$ cat config.mk
export PLATFORM = asap7
export DESIGN_NAME = serial_frame_tx
export DESIGN_NICKNAME = d
export VERILOG_FILES = /design/src/rtl/serial_frame_tx.sv
export SDC_FILE = /design/constraint.sdc
export NUM_CORES = 1
export LEC_CHECK = 0
export ABC_AREA = 1
export BUFFER_PORTS_ARGS = -buffer_cell BUFx4_ASAP7_75t_R
export CORE_MARGIN = 1.5
export CORE_UTILIZATION = 55
export CORNER = WC
export CTS_CLUSTER_SIZE = 40
export DETAILED_ROUTE_END_ITERATION = 7
export PLACE_DENSITY = 0.85
export SLEW_MARGIN = 20
export SYNTH_ARGS = -nofsm -noshare
export SYNTH_HDL_FRONTEND = slang
export SYNTH_SLANG_ARGS = --single-unit
$ cat constraint.sdc
# times in ps, capacitances in fF
create_clock -name clk -period 400 [get_ports clk]
set_input_delay 20 -clock clk [delete_from_list [all_inputs] [get_ports clk]]
set_output_delay 20 -clock clk [all_outputs]
set_load 5 [all_outputs]
$ cat src/rtl/serial_frame_tx.sv
// serial_frame_tx: LSB-first start/data/stop serializer, each bit held BIT_DIV clocks.
// Define SERIAL_FRAME_TX_PARITY_EN to insert an even-parity bit between data and stop.
module serial_frame_tx #(
    parameter int DATA_W  = 8,
    parameter int BIT_DIV = 4
) (
    input  logic              clk,
    input  logic              reset,
    input  logic [DATA_W-1:0] din,
    input  logic              din_valid,
    output logic              din_ready,
    output logic              sout,
    output logic              busy,
    output logic              frame_done
);
    localparam int DIV_W = BIT_DIV > 1 ? $clog2(BIT_DIV) : 1;
    localparam int BIT_W = DATA_W > 1 ? $clog2(DATA_W) : 1;
    localparam logic [DIV_W-1:0] DIV_MAX = DIV_W'(BIT_DIV - 1);
    localparam logic [BIT_W-1:0] BIT_MAX = BIT_W'(DATA_W - 1);

`ifdef SERIAL_FRAME_TX_PARITY_EN
    typedef enum logic [2:0] {IDLE, START, DATA, PARITY, STOP} state_t;
`else
    typedef enum logic [1:0] {IDLE, START, DATA, STOP} state_t;
`endif

    state_t            r_state, w_state_n;
    logic [DIV_W-1:0]  r_div, w_div_n;
    logic [BIT_W-1:0]  r_bit, w_bit_n;
    logic [DATA_W-1:0] r_sh, w_sh_n;
    logic              r_sout, r_busy, r_done;
    logic              w_sout_n, w_last, w_accept;
`ifdef SERIAL_FRAME_TX_PARITY_EN
    logic              r_par, w_par_n;
`endif

    assign din_ready  = (r_state == IDLE) && reset;
    assign w_accept   = din_valid && din_ready;
    assign w_last     = r_div == DIV_MAX;
    assign sout       = r_sout;
    assign busy       = r_busy;
    assign frame_done = r_done;

    always_comb begin
        w_state_n = r_state;
        w_div_n   = w_last ? '0 : r_div + 1'b1;
        w_bit_n   = r_bit;
        w_sh_n    = r_sh;
`ifdef SERIAL_FRAME_TX_PARITY_EN
        w_par_n   = r_par;
`endif
        case (r_state)
            IDLE: begin
                w_div_n = '0;
                if (w_accept) begin
                    w_state_n = START;
                    w_sh_n    = din;
                    w_bit_n   = '0;
`ifdef SERIAL_FRAME_TX_PARITY_EN
                    w_par_n   = ^din;
`endif
                end
            end
            START: if (w_last) w_state_n = DATA;
            DATA: if (w_last) begin
                w_sh_n  = r_sh >> 1;
                w_bit_n = r_bit + 1'b1;
                if (r_bit == BIT_MAX) begin
                    w_bit_n = '0;
`ifdef SERIAL_FRAME_TX_PARITY_EN
                    w_state_n = PARITY;
`else
                    w_state_n = STOP;
`endif
                end
            end
`ifdef SERIAL_FRAME_TX_PARITY_EN
            PARITY: if (w_last) w_state_n = STOP;
`endif
            STOP: if (w_last) w_state_n = IDLE;
            default: w_state_n = IDLE;
        endcase
        // outputs are registered, so they are decoded from the upcoming state
`ifdef SERIAL_FRAME_TX_PARITY_EN
        w_sout_n = w_state_n == START  ? 1'b0 :
                   w_state_n == DATA   ? w_sh_n[0] :
                   w_state_n == PARITY ? r_par : 1'b1;
`else
        w_sout_n = w_state_n == START ? 1'b0 :
                   w_state_n == DATA  ? w_sh_n[0] : 1'b1;
`endif
    end

    always_ff @(posedge clk) begin
        if (!reset) begin
            r_state <= IDLE;
            r_div   <= '0;
            r_bit   <= '0;
            r_sh    <= '0;
            r_sout  <= 1'b1;
            r_busy  <= 1'b0;
            r_done  <= 1'b0;
`ifdef SERIAL_FRAME_TX_PARITY_EN
            r_par   <= 1'b0;
`endif
        end else begin
            r_state <= w_state_n;
            r_div   <= w_div_n;
            r_bit   <= w_bit_n;
            r_sh    <= w_sh_n;
            r_sout  <= w_sout_n;
            r_busy  <= w_state_n != IDLE;
            r_done  <= (w_state_n == STOP) && (w_div_n == DIV_MAX);
`ifdef SERIAL_FRAME_TX_PARITY_EN
            r_par   <= w_par_n;
`endif
        end
    end
endmodule

==> summary.md, run 1 <==
## Status
* finished, final reports clean — result of the run

## STA
* 17.10 ps — Final Hold Slack
* false — setup repair after global routing missed its margin
* 0 — hold violation total from the final report
* 0 — final count of negative-setup-slack endpoints
* 2609 MHz — Fmax
* 383.2 ps — post-route minimum period
* 0.4733 — worst slew margin relative to its limit
* 6.470 ps — final setup skew
* 168.5 ps — transition at the pin with the smallest max-transition slack
* 0 — number of slew-limit violations in the final report
* 0.9581 — final period utilization
* 0 ps — setup TNS

## Synthesis
* DFFHQNx1_ASAP7_75t_R — ys flop type
* 0.1298 µm² — average cell area after synthesis
* INVx1_ASAP7_75t_R — most frequent cell after synthesis
* 18 — Seq cells post-synth
* DFFHQNx1_ASAP7_75t_R — most area-hungry cell type in the Yosys netlist
* 24 — Synth cell types
* 1 — yosys warns
* 0.3644 — post-synthesis sequential area ratio
* 0 — async set-or-reset flop fraction in the synthesized netlist
* 111 — post-synthesis cell count
* 0.3644 — fraction of post-synthesis cell area in the top cell type by area
* 14.41 µm² — post-synth design cell area
* DFFHQNx1_ASAP7_75t_R, NAND2x1_ASAP7_75t_R, AOI21x1_ASAP7_75t_R — top cells by area, synth
* INVx1_ASAP7_75t_R, DFFHQNx1_ASAP7_75t_R, NAND2x1_ASAP7_75t_R — Synth top cells by count
* 122 — synthesized net count

## Setup path
* DFFHQNx1_ASAP7_75t_R — worst-path cell with the longest stage delay
* reg -> reg — Worst Setup Path Type
* 11 — critical path fanouts, max
* 431 ps — arrival time at the worst endpoint
* simple AND/OR/NAND/NOR gates — CP top delay family
* flip-flop — crit end category
* 116 ps — biggest cell delay along the critical path
* flip-flop — Startpoint Class
* NOR2x2, NAND2x2, INVx6, NOR2x2, OA211x2 — crit-path cells
* 448 ps — CP required
* 17 ps — register-to-register setup slack
* NOR2x2_ASAP7_75t_R — most repeated library cell on the critical path
* 1 — buffering stage count on the worst path with inverters included

## Routing
* 11 µm — wire length on M4
* 0 — Post-route DRC
* 54 — count of routing violations after the opening detailed-route iteration
* 1.363 µm — mean routed wirelength per cell
* 0 — number of nets with antenna violations after routing
* 910 — vias after detailed routing
* 233 µm — Total Wirelength
* 113 µm — DR WL M3
* 88 µm — detailed-routing wirelength on M2
* 2 — number of optimization iterations in the first detailed-route pass
* 5.322 — vias per cell

## Place
* 158 — placed insts
* 170.8 µm — Final HPWL DP
* 14 — Buffers on Ports
* 0.4932 — Placer Congestion
* 16.33 µm² — area of placed instances

## Clocking
* 2 — maximum root-to-sink buffer count
* 1 — number of levels the H-tree was split into
* 50 ps — clock slew seen by the registers of the worst setup and hold paths
* 0 — # resized after CTS
* done — clock tree from TritonCTS
* BUFx2_ASAP7_75t_R — Root Buffer Master
* 68 ps — later-pin clock latency in the skew report
* 18 — TritonCTS sink count
* 3 — number of buffers created by CTS

## Final layout
* 171 — non-filler instance count after layout
* 0 — Ant. Diodes
* 17.39 µm² — summed area of non-filler cells in the final layout
* 0.3333 — fraction of layout instances using a drive strength above 1
* 114 — number of inserted filler cells in the final layout
* 147 — number of nets in the finished design
* 20.75% — Syn-to-layout area delta

## Global routing
* 936 — number of global-route vias before repair
* 0.04658 — total routing resource utilization after global routing
* 0 — GRT overflow
* 12 — maximum number of pins on one net before global-route repair
* 397 µm — wire length of the first global-routing pass

## Floorplanning
* 0.5839 — starting density of the core
* 8.117 µm — die outline width
* 65.89 µm² — Die Footprint
* 8.117 µm — y dimension of the die
* 24.67 µm² — core region area
* 15 — I/O pin count
* 18 — number of standard-cell rows in the floorplan

## Flow run
* 0 — count of maximum capacitance violations

## Min path
* in -> reg — hold crit path type

## Pwr
* 4699 mW/mm² — pwr dens
* 0.001878 V — peak supply drop
* 208.8 nW — Pleak

layout by cell type (no fill, tap or decap), drive strengths merged:
cell type	instances
AND2	2
AND3	4
AO21	1
AOI21	11
AOI22	6
BUF	28
DFFHQN	18
INV	26
NAND2	16
NAND3	3
NOR2	6
OA21	3
OA211	1
OAI21	7
OAI22	1
OR2	1
XOR2	1
metal layers:
layer,track usage,share of wire,vias to the layer above
M2,0.08972,0.38,468
M4,0.01599,0.047,14
M1,-,-,394
M7,0,0,-
M5,0.02938,0.082,0
M3,0.09320,0.48,34
M6,0,0,0
where the power goes:
part | total, W | switching, W | internal, W
Clock | 0.0000227 | 0.0000131 | 0.00000957
Sequential | 0.0000445 | 0.000000783 | 0.0000436
Combinational | 0.0000146 | 0.00000794 | 0.00000650
worst paths after layout:
kind,cells past startpoint,from,endpoint
worst max register to register,5,r_div[1],r_bit[0]
worst max-delay path,5,r_div[1],r_bit[0]
worst min-delay path,4,din[5],r_sh[5]
worst min register to register,3,r_sh[6],r_sh[5]
cell type report:
type                            count  area (µm²)  area share
Tap cell                           36       1.050     0.06035
Clock buffer                        4      0.3353     0.01928
Sequential cell                    18       5.249      0.3018
Timing Repair Buffer               24       2.231      0.1282
Multi-Input combinational cell     63       7.232      0.4158
Inverter                           26       1.298     0.07460
through the flow:
| stage | total power, W | utilization | setup WS [ps] |
|---|---|---|---|
| 6_report | 0.00008173 | 0.7051 | 16.77 |
| 5_1_grt | 0.00008465 | 0.7051 | 5.630 |
| 4_1_cts | 0.00008172 | 0.6992 | 6.628 |
| 3_5_place_dp | 0.00005939 | 0.6619 | 13.32 |
| 3_3_place_gp | 0.00005916 | 0.6619 | 20.74 |
| 2_1_floorplan | 0.00005640 | - | 53.02 |
cells by family (layout without fill, tap and decap cells):
| logic type | after synthesis | count (layout) | synth area share |
|---|---|---|---|
| buf+inv | 30 | 54 | 0.1336 |
| compound gates | 30 | 30 | 0.2520 |
| xor+xnor | 1 | 1 | 0.01113 |
| simple gates | 32 | 32 | 0.2389 |
| flops | 18 | 18 | 0.3644 |
sequential cells by signal, indices dropped and copies added (netlist names):
name	flops
r_sh	8
r_bit	3
r_state	2
r_div	2
frame_done	1
sout	1
busy	1
worst min-delay path, stage by stage:
cell                 delay [ps]
BUFx2_ASAP7_75t_R            23
BUFx4_ASAP7_75t_R            38
AOI22x1_ASAP7_75t_R          18
AOI21x1_ASAP7_75t_R          14
what timing repair did:
action | 4_1_cts | 5_1_grt
setup buffers | 0 | 1
setup endpoints to repair | 0 | 4
hold buffers | 8 | 0
hold endpoints to repair | 8 | 0
(Power assumes the default switching activity.)
==> run 2, diff against run 1 <==
- PLACE_DENSITY: 0.85 -> 0.81
- SLEW_MARGIN: 20 -> 5
==> run 2 against run 1 <==
- sequential power barely moved
- global-route usage decreased by 0.63 points
- combinational power about the same
- sequential share of layout area stayed put
- clock power is essentially flat
- fmax increased by 0.31%
- critical path depth is the same
- setup slack improved by 1.2 ps
- wire length fell by 12%
- core utilization is the same
- power shrank 0.14%
- largest power group unchanged
==> summary.md, run 2 (same netlist as run 1, synthesis figures left out) <==
## Status
* finished, final reports clean — result of the run, unchanged

## STA
* false — setup repair after global routing missed its margin, unchanged
* 0 — hold violation total from the final report, unchanged
* 0.4706 — worst slew margin relative to its limit, was 0.4733
* 382.1 ps — post-route minimum period, was 383.2 ps
* 15.80 ps — Final Hold Slack, was 17.10 ps
* 6.722 ps — final setup skew, was 6.470 ps
* 2617 MHz — Fmax, was 2609 MHz
* 169.4 ps — transition at the pin with the smallest max-transition slack, was 168.5 ps
* 0 — final count of negative-setup-slack endpoints, unchanged
* 0.9551 — final period utilization, was 0.9581
* 0 — number of slew-limit violations in the final report, unchanged
* 0 ps — setup TNS, unchanged

## Pwr
* 0.002735 V — peak supply drop, was 0.001878 V
* 0.279 — clock group share of total power, was 0.278
* 0.177 — portion of total power attributed to combinational logic, was 0.179
* 0.2675 — sw frac, was 0.2671
* 0.00002184 W — NetSw, was 0.00002183 W
* 4692 mW/mm² — pwr dens, was 4699 mW/mm²
* 208.0 nW — Pleak, was 208.8 nW
* 0.00008162 W — total power of the final layout, was 0.00008173 W
* 0.00005957 W — total internal power, was 0.00005969 W
* 0.544 — portion of total power attributed to sequential cells, about the same

## Final layout
* INVx1_ASAP7_75t_R, DFFHQNx1_ASAP7_75t_R, NAND2x1_ASAP7_75t_R, BUFx2_ASAP7_75t_R, BUFx4_ASAP7_75t_R — highest-count cells in the layout ignoring fill and taps, was INVx1_ASAP7_75t_R, DFFHQNx1_ASAP7_75t_R, NAND2x1_ASAP7_75t_R, BUFx4_ASAP7_75t_R, BUFx2_ASAP7_75t_R
* r_sh x8, r_bit x3 — Largest regs, unchanged
* 172 — non-filler instance count after layout, was 171
* 148 — number of nets in the finished design, was 147
* 0 — Ant. Diodes, unchanged
* 20.75% — Syn-to-layout area delta, unchanged
* r_sh — Largest Register, unchanged
* 8 — flip-flop count of the largest register after layout, unchanged
* 0.3382 — fraction of layout instances using a drive strength above 1, was 0.3333
* 125 — number of inserted filler cells in the final layout, was 114
* INVx1_ASAP7_75t_R — most common library cell in the layout ignoring fill and taps, unchanged

## Setup path
* reg -> reg — Worst Setup Path Type, unchanged
* 116 ps — biggest cell delay along the critical path, about the same
* r_div[1] — worst reg2reg startpoint, unchanged
* r_div[1] — Critical Path Start, unchanged
* 430 ps — arrival time at the worst endpoint, was 431 ps
* NOR2x2_ASAP7_75t_R — most repeated library cell on the critical path, unchanged
* 11 — critical path fanouts, max, unchanged
* flip-flop — crit end category, unchanged
* flip-flop — Startpoint Class, unchanged
* 1 — buffering stage count on the worst path with inverters included, unchanged
* simple AND/OR/NAND/NOR gates — CP top delay family, unchanged
* 448 ps — CP required, about the same
* NOR2x2, NAND2x2, INVx6, NOR2x2, OA211x2 — crit-path cells, unchanged
* DFFHQNx1_ASAP7_75t_R — worst-path cell with the longest stage delay, unchanged

## Floorplanning
* 24.67 µm² — core region area, unchanged
* 8.117 µm — y dimension of the die, unchanged
* 8.117 µm — die outline width, unchanged
* 15 — I/O pin count, unchanged
* 0.5839 — starting density of the core, unchanged
* 65.89 µm² — Die Footprint, unchanged
* 18 — number of standard-cell rows in the floorplan, unchanged

## Flow run
* 0 — count of maximum capacitance violations, unchanged

## Clocking
* BUFx2_ASAP7_75t_R — Root Buffer Master, unchanged
* 18 — TritonCTS sink count, unchanged
* 51 ps — clock slew seen by the registers of the worst setup and hold paths, was 50 ps
* 68 ps — later-pin clock latency in the skew report, about the same
* 2 — maximum root-to-sink buffer count, unchanged
* 0 — # resized after CTS, unchanged
* 1 — number of levels the H-tree was split into, unchanged
* 3 — number of buffers created by CTS, unchanged
* done — clock tree from TritonCTS, unchanged

## Global routing
* 355 µm — wire length of the first global-routing pass, was 397 µm
* 879 — number of global-route vias before repair, was 936
* 12 — maximum number of pins on one net before global-route repair, unchanged
* 0 — GRT overflow, unchanged
* 0.04031 — total routing resource utilization after global routing, was 0.04658

## Routing
* 22 — count of routing violations after the opening detailed-route iteration, was 54
* 1.186 µm — mean routed wirelength per cell, was 1.363 µm
* 0 — number of nets with antenna violations after routing, unchanged
* 2 — number of optimization iterations in the first detailed-route pass, unchanged
* 204 µm — Total Wirelength, was 233 µm
* 894 — vias after detailed routing, was 910
* 5.198 — vias per cell, was 5.322
* 0 — Post-route DRC, unchanged

## Place
* 159 — placed insts, was 158
* 162.9 µm — Final HPWL DP, was 170.8 µm
* 0.5000 — Placer Congestion, was 0.4932
* 14 — Buffers on Ports, unchanged

## Min path
* in -> reg — hold crit path type, unchanged
* din[3] — startpoint of the lowest-slack hold path, was din[5]

[run 2: cell count changes in the layout (fill, tap and decap cells not counted), sizes merged]
cell  delta
BUF      +1
[run 2: power groups by stage]
stage | Combinational [W] | Clock, W | Sequential (W)
floorplan | 0.0000101 | 0 | 0.0000463
global placement | 0.0000130 | 0 | 0.0000463
detailed placement | 0.0000132 | 0 | 0.0000464
CTS | 0.0000142 | 0.0000225 | 0.0000446
global route | 0.0000151 | 0.0000236 | 0.0000445
finish | 0.0000144 | 0.0000228 | 0.0000444
[run 2: metrics by stage]
stage | utilization | instance area (µm²) | setup WS, ps
2_1_floorplan | - | 14.41 | 53.02
3_3_place_gp | 0.6649 | 16.40 | 20.64
3_5_place_dp | 0.6649 | 16.40 | 10.30
4_1_cts | 0.7021 | 17.32 | 4.782
5_1_grt | 0.7051 | 17.39 | 3.430
6_report | 0.7051 | 17.39 | 17.94
[run 2: layout make-up]
type | instances | area [µm²] | share of cell area
clock buffer | 4 | 0.3353 | 0.01928
inverter | 26 | 1.298 | 0.07460
timing repair buffer | 25 | 2.231 | 0.1282
tap | 36 | 1.050 | 0.06035
sequential | 18 | 5.249 | 0.3018
multi-input combinational | 63 | 7.232 | 0.4158
[run 2: per-layer routing]
metal  vias to the layer above  track usage  wire length, µm
M7                           -            0                0
M6                           0            0                0
M5                           0      0.01938               10
M4                          11      0.01538               14
M3                          30      0.06617               85
M2                         457      0.09874               94
M1                         396            -                -
[run 2: worst register-to-register path, delay by kind of cell (launching register included)]
kind	cells	stage delay (ps)
flip-flops	1	116
buffers and inverters	1	29
AND/OR/NAND/NOR	3	158
AO/OA/AOI/OAI	1	60
[run 2: path summary, 6_finish.rpt]
| kind | slack, ps | end | cells after the start |
|---|---|---|---|
| min reg2reg | 100 | r_sh[1] | 3 |
| max | 18 | r_bit[0] | 5 |
| min | 16 | r_sh[3] | 4 |
| max reg2reg | 18 | r_bit[0] | 5 |
[run 2: repair_timing]
action,4_1_cts,5_1_grt
setup endpoints to repair,0,10
hold buffers,8,0
setup buffers,0,1
hold endpoints to repair,8,0
==> run 3, diff against run 2 <==
- CELL_PAD_IN_SITES_DETAIL_PLACEMENT: default -> 0
- CELL_PAD_IN_SITES_GLOBAL_PLACEMENT: default -> 1
- CORE_UTILIZATION: 55 -> 44
- PLACE_DENSITY: 0.81 -> 0.82
==> run 3 against run 2 <==
- wire length up 0.98%
- clock-buffer cell count unchanged
- final area up 0.67%
- setup slack worse by 0.50 ps
- first-iteration DRC count up 45%
- power down 0.16%
- combinational power about the same
- via count up 1.3%
- die area up 15%
- sequential power about the same
==> summary.md, run 3 (same netlist as run 1, synthesis figures left out) <==
## Status
* finished, final reports clean — result of the run, unchanged

## Global routing
* 0 — GRT overflow, unchanged
* 12 — maximum number of pins on one net before global-route repair, unchanged
* 893 — number of global-route vias before repair, was 879
* 364 µm — wire length of the first global-routing pass, was 355 µm
* 0.03592 — total routing resource utilization after global routing, was 0.04031

## Floorplanning
* 0.4705 — starting density of the core, was 0.5839
* 76.06 µm² — Die Footprint, was 65.89 µm²
* 8.721 µm — y dimension of the die, was 8.117 µm
* 8.721 µm — die outline width, was 8.117 µm
* 20 — number of standard-cell rows in the floorplan, was 18
* 15 — I/O pin count, unchanged
* 30.62 µm² — core region area, was 24.67 µm²

## Clocking
* BUFx2_ASAP7_75t_R — Root Buffer Master, unchanged
* done — clock tree from TritonCTS, unchanged
* 49 ps — clock slew seen by the registers of the worst setup and hold paths, was 51 ps
* 3 — number of buffers created by CTS, unchanged
* 18 — TritonCTS sink count, unchanged
* 1 — number of levels the H-tree was split into, unchanged
* 67 ps — later-pin clock latency in the skew report, was 68 ps
* 2 — maximum root-to-sink buffer count, unchanged

## STA
* false — setup repair after global routing missed its margin, unchanged
* 0 — number of slew-limit violations in the final report, unchanged
* 171.1 ps — transition at the pin with the smallest max-transition slack, was 169.4 ps
* 16.67 ps — Final Hold Slack, was 15.80 ps
* 0 — hold violation total from the final report, unchanged
* 0 — final count of negative-setup-slack endpoints, unchanged
* 0 ps — setup TNS, unchanged
* 2614 MHz — Fmax, was 2617 MHz
* 5.289 ps — final setup skew, was 6.722 ps
* 0.4653 — worst slew margin relative to its limit, was 0.4706
* 382.6 ps — post-route minimum period, was 382.1 ps
* 0.9564 — final period utilization, was 0.9551

## Final layout
* INVx1_ASAP7_75t_R — most common library cell in the layout ignoring fill and taps, unchanged
* r_sh — Largest Register, unchanged
* 148 — number of nets in the finished design, unchanged
* 21.56% — Syn-to-layout area delta, was 20.75%
* INVx1_ASAP7_75t_R, DFFHQNx1_ASAP7_75t_R, NAND2x1_ASAP7_75t_R, BUFx2_ASAP7_75t_R, BUFx4_ASAP7_75t_R — highest-count cells in the layout ignoring fill and taps, unchanged
* 8 — flip-flop count of the largest register after layout, unchanged
* r_sh x8, r_bit x3 — Largest regs, unchanged
* 0 — Ant. Diodes, unchanged
* 0.3382 — fraction of layout instances using a drive strength above 1, unchanged

## Routing
* 5.148 — vias per cell, was 5.198
* 0 — Post-route DRC, unchanged
* 2 — number of optimization iterations in the first detailed-route pass, unchanged
* M5 — DR top layer, unchanged
* 87 µm — DR WL M3, was 85 µm
* 906 — vias after detailed routing, was 894
* 32 — count of routing violations after the opening detailed-route iteration, was 22
* 1.170 µm — mean routed wirelength per cell, was 1.186 µm
* 16 µm — wire length on M4, was 14 µm
* 206 µm — Total Wirelength, was 204 µm
* 0 — number of nets with antenna violations after routing, unchanged
* 92 µm — detailed-routing wirelength on M2, was 94 µm

## Setup path
* reg -> reg — Worst Setup Path Type, unchanged
* 11 — critical path fanouts, max, unchanged
* 430 ps — arrival time at the worst endpoint, about the same
* flip-flop — crit end category, unchanged
* flip-flop — Startpoint Class, unchanged
* 447 ps — CP required, was 448 ps

## Pwr
* 0.002519 V — peak supply drop, was 0.002735 V
* 4654 mW/mm² — pwr dens, was 4692 mW/mm²
* 208.0 nW — Pleak, unchanged

## Flow run
* 0 — count of maximum capacitance violations, unchanged

## Min path
* in -> reg — hold crit path type, unchanged

## Place
* 163.2 µm — Final HPWL DP, was 162.9 µm
* 14 — Buffers on Ports, unchanged
* 0.4796 — Placer Congestion, was 0.5000

[run 3: worst max-delay path: stages (launching register included)]
cell and delay (ps):
DFFHQNx1_ASAP7_75t_R 116, NOR2x2_ASAP7_75t_R 51, NAND2x2_ASAP7_75t_R 48, INVx6_ASAP7_75t_R 28, NOR2x2_ASAP7_75t_R 56, OA211x2_ASAP7_75t_R 59
[run 3: path summary, 6_finish.rpt]
kind	start	end	depth (start not counted)	slack (ps)
worst min-delay path	din[4]	r_sh[4]	4	17
worst max register to register	r_div[1]	r_bit[0]	5	17
worst min register to register	r_sh[7]	r_sh[6]	3	100
worst max-delay path	r_div[1]	r_bit[0]	5	17
[run 3: layout make-up]
class / instances / area (µm²)
well taps: 40 / 1.166
flip-flops and latches: 18 / 5.249
fillers: 167 / 13.11
multi-input cells: 63 / 7.232
repair buffers: 25 / 2.231
clock buffers: 4 / 0.3353
inverters: 26 / 1.298
[run 3: repair_timing]
| action | 4_1_cts | 5_1_grt |
|---|---|---|
| endpoints found under the setup margin | 0 | 1 |
| hold endpoints to repair | 8 | 0 |
| gates resized for setup | 0 | 0 |
| hold buffers | 8 | 0 |
| setup buffers | 0 | 1 |
[run 3: power breakdown]
| group | internal [W] | switching [W] | leakage, nW |
|---|---|---|---|
| Sequential | 0.0000436 | 0.000000731 | 47.6 |
| Combinational | 0.00000637 | 0.00000785 | 156 |
| Clock | 0.00000957 | 0.0000131 | 4.71 |
[run 3: per-layer routing]
layer / GRT usage / vias up
M1: - / 396
M2: 0.08847 / 466
M3: 0.05778 / 33
M4: 0.01322 / 11
M5: 0.01826 / 0
M6: 0 / 0
M7: 0 / -
[run 3: stage by stage]
stage	worst slack, ps	utilization	total power (W)	area [µm²]	instances
floorplan	53.02	-	0.00005640	14.41	111
global placement	20.18	0.5395	0.00005941	16.52	163
detailed placement	11.90	0.5395	0.00005953	16.52	163
CTS	6.499	0.5695	0.00008200	17.44	175
global route	8.137	0.5719	0.00008393	17.51	176
finish	17.44	0.5719	0.00008149	17.51	176
